<file path="src/rtl/branch_resolve_bht_if.sv">
// Fetch-prediction and EXE branch-resolution bundle for branch_resolve_bht.
// The master side is the pipeline; the slave side is the resolve unit.
interface branch_resolve_bht_if #(
  parameter int XLEN = 32
);
  logic [XLEN-1:0] pc_fetch;
  logic            pred_taken_fetch;
  logic            valid_exe;
  logic            stall_exe;
  logic            branch_exe;
  logic            jump_exe;
  logic [2:0]      funct3_exe;
  logic [XLEN-1:0] rs1_exe;
  logic [XLEN-1:0] rs2_exe;
  logic [XLEN-1:0] pc_exe;
  logic [XLEN-1:0] target_exe;
  logic            pred_taken_exe;
  logic            pc_src_exe;
  logic [XLEN-1:0] redirect_pc_exe;
  logic            mispredict_exe;
  logic            illegal_br_exe;

  modport master (
    output pc_fetch, valid_exe, stall_exe,
    output branch_exe, jump_exe, funct3_exe,
    output rs1_exe, rs2_exe, pc_exe,
    output target_exe, pred_taken_exe,
    input  pred_taken_fetch, pc_src_exe,
    input  redirect_pc_exe, mispredict_exe,
    input  illegal_br_exe
  );

  modport slave (
    input  pc_fetch, valid_exe, stall_exe,
    input  branch_exe, jump_exe, funct3_exe,
    input  rs1_exe, rs2_exe, pc_exe,
    input  target_exe, pred_taken_exe,
    output pred_taken_fetch, pc_src_exe,
    output redirect_pc_exe, mispredict_exe,
    output illegal_br_exe
  );
endinterface

</file>
<file path="src/rtl/branch_resolve_bht.sv">
// EXE branch resolution with a bimodal 2-bit BHT feeding fetch prediction.
// Optional BHT_STATS_EN adds update/mispredict counters with stats_clr.
module branch_resolve_bht #(
  parameter int         XLEN        = 32,
  parameter int         BHT_ENTRIES = 64,
  parameter logic [1:0] CTR_INIT    = 2'b01
) (
  input  logic               clk,
  input  logic               rst,
`ifdef BHT_STATS_EN
  input  logic               stats_clr,
  output logic [31:0]        br_count,
  output logic [31:0]        mis_count,
`endif
  branch_resolve_bht_if.slave br
);

  localparam int IDX_W =
    (BHT_ENTRIES > 1) ? $clog2(BHT_ENTRIES) : 1;

  logic [1:0] bht_q [BHT_ENTRIES];
  logic [1:0] bht_d [BHT_ENTRIES];

  logic [IDX_W-1:0] idx_fetch;
  logic [IDX_W-1:0] idx_exe;
  logic             act;
  logic             is_jump;
  logic             is_branch;
  logic             eq;
  logic             lt_s;
  logic             lt_u;
  logic             taken_cond;
  logic             ill_f3;
  logic             pc_src_raw;
  logic             mis_raw;
  logic             upd;
  logic [1:0]       ctr_cur;
  logic [1:0]       ctr_nxt;
  logic [XLEN-1:0]  pc_plus4;
  logic             unused_fetch_bits;

  assign idx_fetch = br.pc_fetch[IDX_W+1:2];
  assign idx_exe   = br.pc_exe[IDX_W+1:2];
  assign unused_fetch_bits =
    ^{br.pc_fetch[XLEN-1:IDX_W+2], br.pc_fetch[1:0]};

  assign act       = br.valid_exe & ~rst;
  assign is_jump   = act & br.jump_exe;
  assign is_branch = act & br.branch_exe & ~br.jump_exe;
  assign pc_plus4  = br.pc_exe + XLEN'(4);

  assign eq   = (br.rs1_exe == br.rs2_exe);
  assign lt_s = ($signed(br.rs1_exe) < $signed(br.rs2_exe));
  assign lt_u = (br.rs1_exe < br.rs2_exe);

  always_comb begin
    taken_cond = 1'b0;
    ill_f3     = 1'b0;
    case (br.funct3_exe)
      3'b000:  taken_cond = eq;
      3'b001:  taken_cond = ~eq;
      3'b100:  taken_cond = lt_s;
      3'b101:  taken_cond = ~lt_s;
      3'b110:  taken_cond = lt_u;
      3'b111:  taken_cond = ~lt_u;
      default: ill_f3     = 1'b1;
    endcase
  end

  assign br.illegal_br_exe = act & br.branch_exe & ill_f3;

  always_comb begin
    pc_src_raw         = 1'b0;
    mis_raw            = 1'b0;
    br.redirect_pc_exe = pc_plus4;
    unique case (1'b1)
      is_jump: begin
        pc_src_raw         = 1'b1;
        br.redirect_pc_exe = br.target_exe;
      end
      is_branch: begin
        mis_raw    = taken_cond ^ br.pred_taken_exe;
        pc_src_raw = mis_raw;
        if (taken_cond) begin
          br.redirect_pc_exe = br.target_exe;
        end
      end
      default: ;
    endcase
  end

  // case matches only a clean 1, so X/Z on the raw select resolves to 0
  always_comb begin
    case (pc_src_raw)
      1'b1:    br.pc_src_exe = 1'b1;
      default: br.pc_src_exe = 1'b0;
    endcase
    case (mis_raw)
      1'b1:    br.mispredict_exe = 1'b1;
      default: br.mispredict_exe = 1'b0;
    endcase
  end

  assign br.pred_taken_fetch =
    rst ? CTR_INIT[1] : bht_q[idx_fetch][1];

  assign upd = is_branch & ~br.stall_exe & ~ill_f3;
  assign ctr_cur = bht_q[idx_exe];

  always_comb begin
    ctr_nxt = ctr_cur;
    if (taken_cond) begin
      if (ctr_cur != 2'b11) ctr_nxt = ctr_cur + 2'b01;
    end else begin
      if (ctr_cur != 2'b00) ctr_nxt = ctr_cur - 2'b01;
    end
  end

  always_comb begin
    bht_d = bht_q;
    if (upd) begin
      bht_d[idx_exe] = ctr_nxt;
    end
  end

  always_ff @(posedge clk) begin
    if (rst) begin
      for (int i = 0; i < BHT_ENTRIES; i++) begin
        bht_q[i] <= CTR_INIT;
      end
    end else begin
      bht_q <= bht_d;
    end
  end

`ifdef BHT_STATS_EN
  logic [31:0] br_count_q;
  logic [31:0] br_count_d;
  logic [31:0] mis_count_q;
  logic [31:0] mis_count_d;

  always_comb begin
    br_count_d  = br_count_q;
    mis_count_d = mis_count_q;
    if (stats_clr) begin
      br_count_d  = '0;
      mis_count_d = '0;
    end else if (upd) begin
      br_count_d = br_count_q + 32'd1;
      if (br.mispredict_exe) begin
        mis_count_d = mis_count_q + 32'd1;
      end
    end
  end

  always_ff @(posedge clk) begin
    if (rst) begin
      br_count_q  <= '0;
      mis_count_q <= '0;
    end else begin
      br_count_q  <= br_count_d;
      mis_count_q <= mis_count_d;
    end
  end

  assign br_count  = br_count_q;
  assign mis_count = mis_count_q;
`endif

endmodule

</file>
<file path="src/flat_wrapper.sv">
// flat-port wrapper written by rule: the top's interface ports become plain ports
module branch_resolve_bht_flat 
#(
  parameter int         XLEN        = 32,
  parameter int         BHT_ENTRIES = 64,
  parameter logic [1:0] CTR_INIT    = 2'b01
)
  (clk, rst, br_pc_fetch, br_valid_exe, br_stall_exe, br_branch_exe, br_jump_exe, br_funct3_exe, br_rs1_exe, br_rs2_exe, br_pc_exe, br_target_exe, br_pred_taken_exe, br_pred_taken_fetch, br_pc_src_exe, br_redirect_pc_exe, br_mispredict_exe, br_illegal_br_exe);
  branch_resolve_bht_if #(.XLEN(XLEN)) br_i ();
  input  logic clk;
  input  logic rst;
  input wire logic [$bits(br_i.pc_fetch)-1:0] br_pc_fetch;
  input wire logic [$bits(br_i.valid_exe)-1:0] br_valid_exe;
  input wire logic [$bits(br_i.stall_exe)-1:0] br_stall_exe;
  input wire logic [$bits(br_i.branch_exe)-1:0] br_branch_exe;
  input wire logic [$bits(br_i.jump_exe)-1:0] br_jump_exe;
  input wire logic [$bits(br_i.funct3_exe)-1:0] br_funct3_exe;
  input wire logic [$bits(br_i.rs1_exe)-1:0] br_rs1_exe;
  input wire logic [$bits(br_i.rs2_exe)-1:0] br_rs2_exe;
  input wire logic [$bits(br_i.pc_exe)-1:0] br_pc_exe;
  input wire logic [$bits(br_i.target_exe)-1:0] br_target_exe;
  input wire logic [$bits(br_i.pred_taken_exe)-1:0] br_pred_taken_exe;
  output wire logic [$bits(br_i.pred_taken_fetch)-1:0] br_pred_taken_fetch;
  output wire logic [$bits(br_i.pc_src_exe)-1:0] br_pc_src_exe;
  output wire logic [$bits(br_i.redirect_pc_exe)-1:0] br_redirect_pc_exe;
  output wire logic [$bits(br_i.mispredict_exe)-1:0] br_mispredict_exe;
  output wire logic [$bits(br_i.illegal_br_exe)-1:0] br_illegal_br_exe;
  assign br_i.pc_fetch = br_pc_fetch;
  assign br_i.valid_exe = br_valid_exe;
  assign br_i.stall_exe = br_stall_exe;
  assign br_i.branch_exe = br_branch_exe;
  assign br_i.jump_exe = br_jump_exe;
  assign br_i.funct3_exe = br_funct3_exe;
  assign br_i.rs1_exe = br_rs1_exe;
  assign br_i.rs2_exe = br_rs2_exe;
  assign br_i.pc_exe = br_pc_exe;
  assign br_i.target_exe = br_target_exe;
  assign br_i.pred_taken_exe = br_pred_taken_exe;
  assign br_pred_taken_fetch = br_i.pred_taken_fetch;
  assign br_pc_src_exe = br_i.pc_src_exe;
  assign br_redirect_pc_exe = br_i.redirect_pc_exe;
  assign br_mispredict_exe = br_i.mispredict_exe;
  assign br_illegal_br_exe = br_i.illegal_br_exe;
  branch_resolve_bht #(.XLEN(XLEN), .BHT_ENTRIES(BHT_ENTRIES), .CTR_INIT(CTR_INIT)) u_core (.clk(clk), .rst(rst), .br(br_i));
endmodule
</file>
<file path="config.mk">
export PLATFORM = ihp-sg13g2
export DESIGN_NAME = branch_resolve_bht_flat
export DESIGN_NICKNAME = d
export VERILOG_FILES = /design/src/rtl/branch_resolve_bht_if.sv /design/src/rtl/branch_resolve_bht.sv /design/src/flat_wrapper.sv
export SDC_FILE = /design/constraint.sdc
export NUM_CORES = 1
export LEC_CHECK = 0
export BUFFER_PORTS_ARGS = -buffer_cell sg13g2_buf_2
export CORE_MARGIN = 20
export CORE_UTILIZATION = 45
export DETAILED_ROUTE_END_ITERATION = 8
export PLACE_DENSITY = 0.69
export SLEW_MARGIN = 20
export SYNTH_ARGS = -nofsm -noshare
export SYNTH_HDL_FRONTEND = slang
export SYNTH_SLANG_ARGS = --single-unit
</file>
<file path="constraint.sdc">
create_clock -name clk -period 3.3 [get_ports clk]
set_clock_uncertainty 0.1 [all_clocks]
set_input_delay 0.66 -clock clk [delete_from_list [all_inputs] [get_ports clk]]
set_output_delay 0.66 -clock clk [all_outputs]
set_load 0.02 [all_outputs]
</file>
==> results of run 1 <==
## worst max-delay path by stage
stage                                   to  slack [ns]
finish              br_redirect_pc_exe[29]       -0.06
global route        br_redirect_pc_exe[29]       -0.22
CTS                  br_redirect_pc_exe[3]       -0.04
detailed placement   br_redirect_pc_exe[9]       -0.14
global placement    br_redirect_pc_exe[22]       -0.11
floorplan           br_redirect_pc_exe[31]         0.1
## power by group
part | internal [uW] | switching, uW
registers | 1990 | 0.466
clock network | 1430 | 584
logic | 312 | 295
total | 3740 | 879
## logic make-up after synthesis
logic type | after synthesis | synth area share, %
buffers and inverters | 106 | 5.42
DFF | 128 | 37.1
AOI/OAI and AO/OA | 252 | 14.2
xor gates and xnor gates | 51 | 4.38
other | 1 | 0.0430
muxes | 93 | 16.5
and+or+nand+nor | 421 | 22.4
## timing repair
action	CTS	global route
endpoints found under the setup margin	31	34
gates cloned	0	0
resized for setup	24	20
pin swaps	12	4
setup buffers	8	3
## layout by cell type, fill, tap and decap left out, drive strengths merged
cell and count:
a21o 5, a21oi 79, a221oi 14, a22oi 5, and2 13, and3 6, and4 9, buf 425
dfrbpq 128, inv 19, mux2 38, mux4 55, nand2 95, nand2b 35, nand3 24, nand3b 6
nand4 15, nor2 24, nor2b 33, nor3 142, nor4 10, o21ai 149, or2 6, or3 2
or4 1, tiehi 128, xnor2 30, xor2 21
## per-layer routing
metal	GRT usage, %	routed length, um	vias up
Metal1	-	-	4809
Metal2	23.7	20800	4350
Metal3	17.7	20900	251
Metal4	0.312	1710	7
Metal5	0	34	-
## worst max-delay path: cells and delay by family
family	cells	cell delay (ns)
compound gates	6	1.04
buf+inv	4	0.41
mux	1	0.16
simple gates	3	0.33
## cell type report
type | instances | area, sq um
Fill cell | 1906 | 14200
Tie cell | 128 | 929
Inverter | 19 | 103
Timing Repair Buffer | 376 | 3820
Clock buffer | 49 | 1500
Sequential cell | 128 | 6270
Multi-Input combinational cell | 817 | 9780
## metrics by stage
step | instance area, sq um | setup TNS, ns
2_1_floorplan | 17800 | 0
3_3_place_gp | 20300 | -2.20
3_5_place_dp | 20300 | -2.66
4_1_cts | 22100 | -0.618
5_1_grt | 22400 | -6.20
6_report | 22400 | -1.13
==> impl_metrics.toml, run 1 <==
[sta]
worstMarginPinSlew_ns = 0.474
finalCritPeriodShare_pct = 102
setup_viol = 30
max-slew-margin-rel_pct = 81.1
hold-worst-slack_ns = 0.202
number_of_max_fanout_violations_in_the_final_report = 1
rsz0062_at_grt = "true"
number_of_hold_slack_violations_in_the_final_timing_report = 0
fmax_mhz = 297
slew_violations = 0
post-route-worst-setup-slack_ns = -0.0624
period_needed_ns = 3.36

[yosys]
synth_top_area_share_pct = 37.1
yosysMostFrequentCell = "sg13g2_o21ai_1"
synth_cell_type_count = 33
synthesis.yosys.warnings = 1
biggest_area_consumer_among_synthesized_cells = "sg13g2_dfrbpq_1"
synth.top_cells.by_count = "149 x sg13g2_o21ai_1, 139 x sg13g2_nor3_1, 128 x sg13g2_dfrbpq_1"
mean_instance_size_in_the_synthesized_netlist_sq_um = 16.0
synth.cell_area_sq_um = 16900
ys_seq_elements = 128
seq_area_frac_synth_pct = 37.1
synthesis.instances = 1052
yosys_most_used_dff = "sg13g2_dfrbpq_1"
synthTopCellsByArea = "sg13g2_dfrbpq_1 37%, sg13g2_mux4_1 12%, sg13g2_o21ai_1 8.0%"

[floorplan]
rows = 50
fp.dieW_um = 234
floorplan.die_area_sq_um = 54600
dieHeight_um = 234
io_pins = 206
floorplan.tapcells = 0
start_util_pct = 46.2
core-area_sq_um = 36600

[placement]
placement.setup.worst_slack_ns = -0.136
post-place-cells = 1462
port_buffers = 179
place_congestion = 0.621
hpwlAfterDp_um = 35100

[routing]
vias_per_std_cell = 6.21
first_pass_iters = 5
initialDrtViolationCount = 475
detail_route.wirelength_um = 43500
drt-wirelength-per-cell_um = 28.7
routed-via-count = 9417
antenna_violating_nets_post_route = 0
drc = 0

[critical_path]
slowest_stage = "sg13g2_a221oi_1"
slowest_delay_ns = 0.21
worst_path_most_repeated_cell = "sg13g2_a221oi_1"
worstPathRequired_ns = 2.54
worst-setup-path-type = "primary input to primary output"
reg2reg_depth = 12
crit_path_end_kind = "primary output"
r2r_start = "u_core.bht_q[91]$_SDFFE_PP0P_"
crit_path_start = "br_rs2_exe[17]"
regToRegSetupSlack_ns = 1.26
critical_path.cell_chain = "buf_2 -> nor2b_2 -> nor4_2 -> a221oi_1 -> o21ai_1 -> a221oi_1 -> nand4_1 -> a221oi_1 -> a221oi_1 -> o21ai_1 -> buf_8 -> buf_16 -> mux2_1 -> buf_2"
worst_endpoint_data_arrival_time_ns = 2.60
startpoint_type = "primary input"
path_max_fanout = 8
worst_r2r_endpoint = "u_core.bht_q[90]$_SDFFE_PP1P_"

[power]
power-per-cell-area_nw_per_um2 = 206
ir_drop_mv = 5.48
power_uw = 4620
total_leakage_power_uw = 1.04

[finish]
largest-register = "u_core.bht_q"
instances_no_fill = 1517
antennaDiodeCount = 0
largest_registers = "u_core.bht_q (128)"
post_route_cells_drive_above_1_share_pct = 18.4
nNetsFinal = 1689
syn_to_final_growth_pct = 32.7
fin_util_pct = 61.3
largest_register_ffs = 128

[global_route]
grt_overall_usage_pct = 10.3
grt_start_max_net_pins = 17
grt_pass1_vias = 9580
wire_length_of_the_first_global_routing_pass_um = 64600
number_of_antenna_violations_at_the_first_check_in_global_routing = 0
grt_remaining_overflow = 0

[cts]
clock_latency_late_sink_ns = 0.37
cts-buffers-inserted = 49
cts-root-to-sink-buffers = 3
hold_buffers = 0
clock_tree.htree_level_count = 5
cts_tree = "done"
clock_root_buffer = "sg13g2_buf_8"
cts.sinks = 128
clkSlewWorstSetupHoldPaths_ns = 0.02

[min_path]
min_path_cells = 2
hold_path_startpoint = "u_core.bht_q[119]$_SDFFE_PP0P_"
timing.hold.worst_endpoint = "u_core.bht_q[119]$_SDFFE_PP0P_"
worstHoldPathType = "register to register"

[run]
cap_viol_max_count = 0

[run_status]
failing_checks = "fanout limit, setup timing"
run_status = "complete, but fails checks"
(Power assumes the default switching activity.)
==> inputs of run 2 (changes only) <==
--- a/config.mk
+++ b/config.mk
@@ -10,6 +10,7 @@
 export CORE_UTILIZATION = 45
 export DETAILED_ROUTE_END_ITERATION = 8
 export PLACE_DENSITY = 0.69
+export REMOVE_ABC_BUFFERS = 1
 export SLEW_MARGIN = 20
 export SYNTH_ARGS = -nofsm -noshare
 export SYNTH_HDL_FRONTEND = slang
==> impl_metrics.toml, run 2 (synthesis gave the netlist of run 1 again) <==
[global_route]
grt_pass1_vias = 9495
grt_start_max_net_pins = 17
grt_remaining_overflow = 0
grt_overall_usage_pct = 9.93
number_of_antenna_violations_at_the_first_check_in_global_routing = 0
wire_length_of_the_first_global_routing_pass_um = 63300

[floorplan]
dieHeight_um = 234
fp.dieW_um = 234
floorplan.die_area_sq_um = 54600
floorplan.tapcells = 0
start_util_pct = 46.2
rows = 50
core-area_sq_um = 36600
io_pins = 206

[routing]
detail_route.wirelength_um = 42300
initialDrtViolationCount = 420
antenna_violating_nets_post_route = 0
drt-wirelength-per-cell_um = 27.8
vias_per_std_cell = 6.13
first_pass_iters = 5
routed-via-count = 9331
drc = 0

[critical_path]
path_max_fanout = 8
crit_path_end_kind = "primary output"
r2r_start = "u_core.bht_q[89]$_SDFFE_PP0P_"
worstPathRequired_ns = 2.54
worst_endpoint_data_arrival_time_ns = 2.60
worst-setup-path-type = "primary input to primary output"
startpoint_type = "primary input"
crit_path_start = "br_rs2_exe[8]"

[placement]
post-place-cells = 1454
hpwlAfterDp_um = 33600
place_congestion = 0.605
port_buffers = 179

[finish]
post_route_cells_drive_above_1_share_pct = 17.5
largest_registers = "u_core.bht_q (128)"
largest_register_ffs = 128
most_common_cell_after_layout_fill_and_taps_aside = "sg13g2_buf_2"
nNetsFinal = 1693
antennaDiodeCount = 0
most-common-layout-cells = "178 x sg13g2_buf_2, 175 x sg13g2_buf_1, 149 x sg13g2_o21ai_1, 139 x sg13g2_nor3_1"
instances_no_fill = 1521
largest-register = "u_core.bht_q"
syn_to_final_growth_pct = 31.3

[run_status]
run_status = "complete, but fails checks"
failing_checks = "fanout limit, setup timing"

[min_path]
hold_path_startpoint = "u_core.bht_q[63]$_SDFFE_PP0P_"
worstHoldPathType = "register to register"

[sta]
slew_violations = 0
fmax_mhz = 298
max-slew-margin-rel_pct = 79.5
hold-worst-slack_ns = 0.199
period_needed_ns = 3.36
worstMarginPinSlew_ns = 0.514
post-route-worst-setup-slack_ns = -0.0564
finalCritPeriodShare_pct = 102
rsz0062_at_grt = "true"
number_of_hold_slack_violations_in_the_final_timing_report = 0
setup_viol = 32
number_of_max_fanout_violations_in_the_final_report = 1

[cts]
cts.sinks = 128
clock_latency_late_sink_ns = 0.37
cts-buffers-inserted = 49
clkSlewWorstSetupHoldPaths_ns = 0.02
clock_tree.htree_level_count = 5
cts_tree = "done"
cts-root-to-sink-buffers = 3
clock_root_buffer = "sg13g2_buf_8"

[run]
cap_viol_max_count = 0

[power]
total_leakage_power_uw = 1.05
power-per-cell-area_nw_per_um2 = 207
ir_drop_mv = 6.15
power_uw = 4590
-- run 2: power breakdown --
group	switching (uW)	internal, uW
clock	579	1430
combinational	290	294
sequential	0.490	1990
total	869	3720
-- run 2: final timing paths --
| kind | slack [ns] | end | cells after the start |
|---|---|---|---|
| worst min-delay path | 0.20 | u_core.bht_q[63]$_SDFFE_PP0P_ | 2 |
| worst min register to register | 0.20 | u_core.bht_q[63]$_SDFFE_PP0P_ | 2 |
| worst max-delay path | -0.06 | br_redirect_pc_exe[0] | 15 |
| worst max register to register | 1.24 | u_core.bht_q[52]$_SDFFE_PP1P_ | 12 |
-- run 2: worst max-delay path, cell delays in order --
cell	delay [ns]
sg13g2_buf_2	0.07
sg13g2_xor2_1	0.10
sg13g2_nor4_1	0.16
sg13g2_nand3_1	0.13
sg13g2_buf_1	0.11
sg13g2_nor4_2	0.17
sg13g2_nor2b_1	0.17
sg13g2_buf_1	0.11
sg13g2_a21oi_1	0.07
sg13g2_a221oi_1	0.23
sg13g2_o21ai_1	0.14
sg13g2_buf_8	0.13
sg13g2_buf_16	0.09
sg13g2_mux2_1	0.14
sg13g2_buf_2	0.11
-- run 2: layout make-up --
cell class	count	area (sq um)
Sequential cell	128	6270
Clock buffer	49	1500
Timing Repair Buffer	380	3610
Multi-Input combinational cell	817	9760
Fill cell	1884	14400
Inverter	19	103
Tie cell	128	929
-- run 2: repair_timing --
item                                    4_1_cts  5_1_grt
hold endpoints to repair                      0        0
pin swaps                                     8        9
hold buffers                                  0        0
endpoints found under the setup margin       31       34
gates resized for setup                      16       21
setup buffers                                 7       15
-- run 2: per-layer routing --
metal	global-route usage (%)	wire length, um
Metal5	0	0
Metal2	22.3	20000
Metal4	0.601	1620
Metal3	17.4	20700
-- run 2: per-stage QoR --
| step | utilization [%] | cell area, sq um | setup TNS (ns) | worst slack (ns) |
|---|---|---|---|---|
| 3_5_place_dp | 54.9 | 20100 | -2.92 | -0.128 |
| 2_1_floorplan | - | 17000 | -88.42 | -0.770 |
| 4_1_cts | 59.7 | 21800 | -1.08 | -0.0479 |
| 6_report | 60.7 | 22200 | -1.23 | -0.0564 |
| 3_3_place_gp | 54.9 | 20100 | -2.03 | -0.0906 |
| 5_1_grt | 60.7 | 22200 | -5.47 | -0.189 |
==> inputs of run 3 (changes only) <==
--- a/config.mk
+++ b/config.mk
@@ -11,6 +11,7 @@
 export DETAILED_ROUTE_END_ITERATION = 8
 export PLACE_DENSITY = 0.69
 export REMOVE_ABC_BUFFERS = 1
+export SKIP_LAST_GASP = 1
 export SLEW_MARGIN = 20
 export SYNTH_ARGS = -nofsm -noshare
 export SYNTH_HDL_FRONTEND = slang
==> impl_metrics.toml, run 3 (synthesis gave the netlist of run 1 again) <==
[run_status]
run_status = "complete, but fails checks"
failing_checks = "fanout limit, setup timing"

[sta]
number_of_max_fanout_violations_in_the_final_report = 1
finalSetupTns_ns = -1.09
rsz0062_at_grt = "true"
setup_viol = 32
max-slew-margin-rel_pct = 79.8
finalCritPeriodShare_pct = 102
hold-worst-slack_ns = 0.199
number_of_hold_slack_violations_in_the_final_timing_report = 0
slew_violations = 0
post-route-worst-setup-slack_ns = -0.0515
worstMarginPinSlew_ns = 0.506
period_needed_ns = 3.35
fmax_mhz = 298

[floorplan]
start_util_pct = 46.2
io_pins = 206
floorplan.tapcells = 0
fp.dieW_um = 234
floorplan.die_area_sq_um = 54600
core-area_sq_um = 36600
rows = 50
dieHeight_um = 234

[critical_path]
r2r_start = "u_core.bht_q[89]$_SDFFE_PP0P_"
worstPathRequired_ns = 2.54
worst_endpoint_data_arrival_time_ns = 2.59
startpoint_type = "primary input"
worst-setup-path-type = "primary input to primary output"
crit_path_start = "br_rs2_exe[8]"
crit_path_end_kind = "primary output"
path_max_fanout = 8

[routing]
drt-wirelength-per-cell_um = 27.8
first_pass_iters = 4
antenna_violating_nets_post_route = 0
detail_route.wirelength_um = 42300
routed-via-count = 9354
initialDrtViolationCount = 439
drc = 0
vias_per_std_cell = 6.15

[finish]
most_common_cell_after_layout_fill_and_taps_aside = "sg13g2_buf_2"
largest-register = "u_core.bht_q"
antennaDiodeCount = 0
syn_to_final_growth_pct = 31.3
fin_area_sq_um = 22200
largest_register_ffs = 128
post_route_cells_drive_above_1_share_pct = 17.4
fill_cells = 1884
most-common-layout-cells = "178 x sg13g2_buf_2, 175 x sg13g2_buf_1, 149 x sg13g2_o21ai_1, 139 x sg13g2_nor3_1"
nNetsFinal = 1693
largest_registers = "u_core.bht_q (128)"

[global_route]
grt_start_max_net_pins = 17
wire_length_of_the_first_global_routing_pass_um = 63300
grt_pass1_vias = 9495
grt_overall_usage_pct = 9.93
number_of_antenna_violations_at_the_first_check_in_global_routing = 0
grt_remaining_overflow = 0

[run]
cap_viol_max_count = 0

[cts]
clock_tree.htree_level_count = 5
cts-root-to-sink-buffers = 3
clock_root_buffer = "sg13g2_buf_8"
cts-buffers-inserted = 49
cts_tree = "done"
clock_latency_late_sink_ns = 0.37
clkSlewWorstSetupHoldPaths_ns = 0.02
cts.sinks = 128

[power]
total_leakage_power_uw = 1.05
power-per-cell-area_nw_per_um2 = 207
ir_drop_mv = 6.12

[min_path]
hold_path_startpoint = "u_core.bht_q[63]$_SDFFE_PP0P_"
worstHoldPathType = "register to register"

[placement]
port_buffers = 179
placed_area_sq_um = 20100
place_congestion = 0.605
hpwlAfterDp_um = 33600
run 3: cell count changes in the layout (fill, tap and decap cells not counted):
cell            change
sg13g2_nand2_1      +1
sg13g2_nand2_2      -1
run 3: stage by stage:
step	setup slack [ns]	utilization, %	std cells	total power (uW)
global route	-0.189	60.6	1521	4720
detailed placement	-0.128	54.9	1454	2530
floorplan	-0.770	-	1092	2270
global placement	-0.0906	54.9	1454	2530
CTS	-0.0479	59.7	1510	4560
finish	-0.0515	60.6	1521	4590
run 3: layout make-up:
cell class / count / area [sq um] / share of cell area, %
multi-input combinational: 817 / 9760 / 44.0
sequential: 128 / 6270 / 28.3
timing repair buffer: 380 / 3610 / 16.3
clock buffer: 49 / 1500 / 6.78
tie: 128 / 929 / 4.19
inverter: 19 / 103 / 0.466
run 3: worst paths after layout:
check                           slack [ns]  depth (start not counted)                       endpoint
worst max-delay path                 -0.05                         15          br_redirect_pc_exe[0]
worst min-delay path                  0.20                          2  u_core.bht_q[63]$_SDFFE_PP0P_
worst max register to register        1.25                         12  u_core.bht_q[52]$_SDFFE_PP1P_
worst min register to register        0.20                          2  u_core.bht_q[63]$_SDFFE_PP0P_
run 3: what timing repair did:
action | in CTS | in global routing
endpoints found under the setup margin | 31 | 34
resized for setup | 16 | 20
hold buffers | 0 | 0
setup buffers | 7 | 15
pin swaps | 8 | 9
run 3: critical path, stage by stage:
cell	delay [ns]
sg13g2_buf_2	0.07
sg13g2_xor2_1	0.10
sg13g2_nor4_1	0.16
sg13g2_nand3_1	0.14
sg13g2_buf_1	0.11
sg13g2_nor4_2	0.17
sg13g2_nor2b_1	0.17
sg13g2_buf_1	0.11
sg13g2_a21oi_1	0.07
sg13g2_a221oi_1	0.23
sg13g2_o21ai_1	0.14
sg13g2_buf_8	0.13
sg13g2_buf_16	0.09
sg13g2_mux2_1	0.14
sg13g2_buf_2	0.11
run 3: routing by layer:
layer	up-vias	GRT usage, %	routed length (um)
Metal1	4819	-	-
Metal2	4313	22.3	20100
Metal3	222	17.4	20600
Metal4	0	0.601	1570
Metal5	-	0	0
run 3: power by group:
part,internal (uW),switching (uW),total (uW)
Clock,1430,579,2010
Combinational,294,290,584
Sequential,1990,0.494,1990
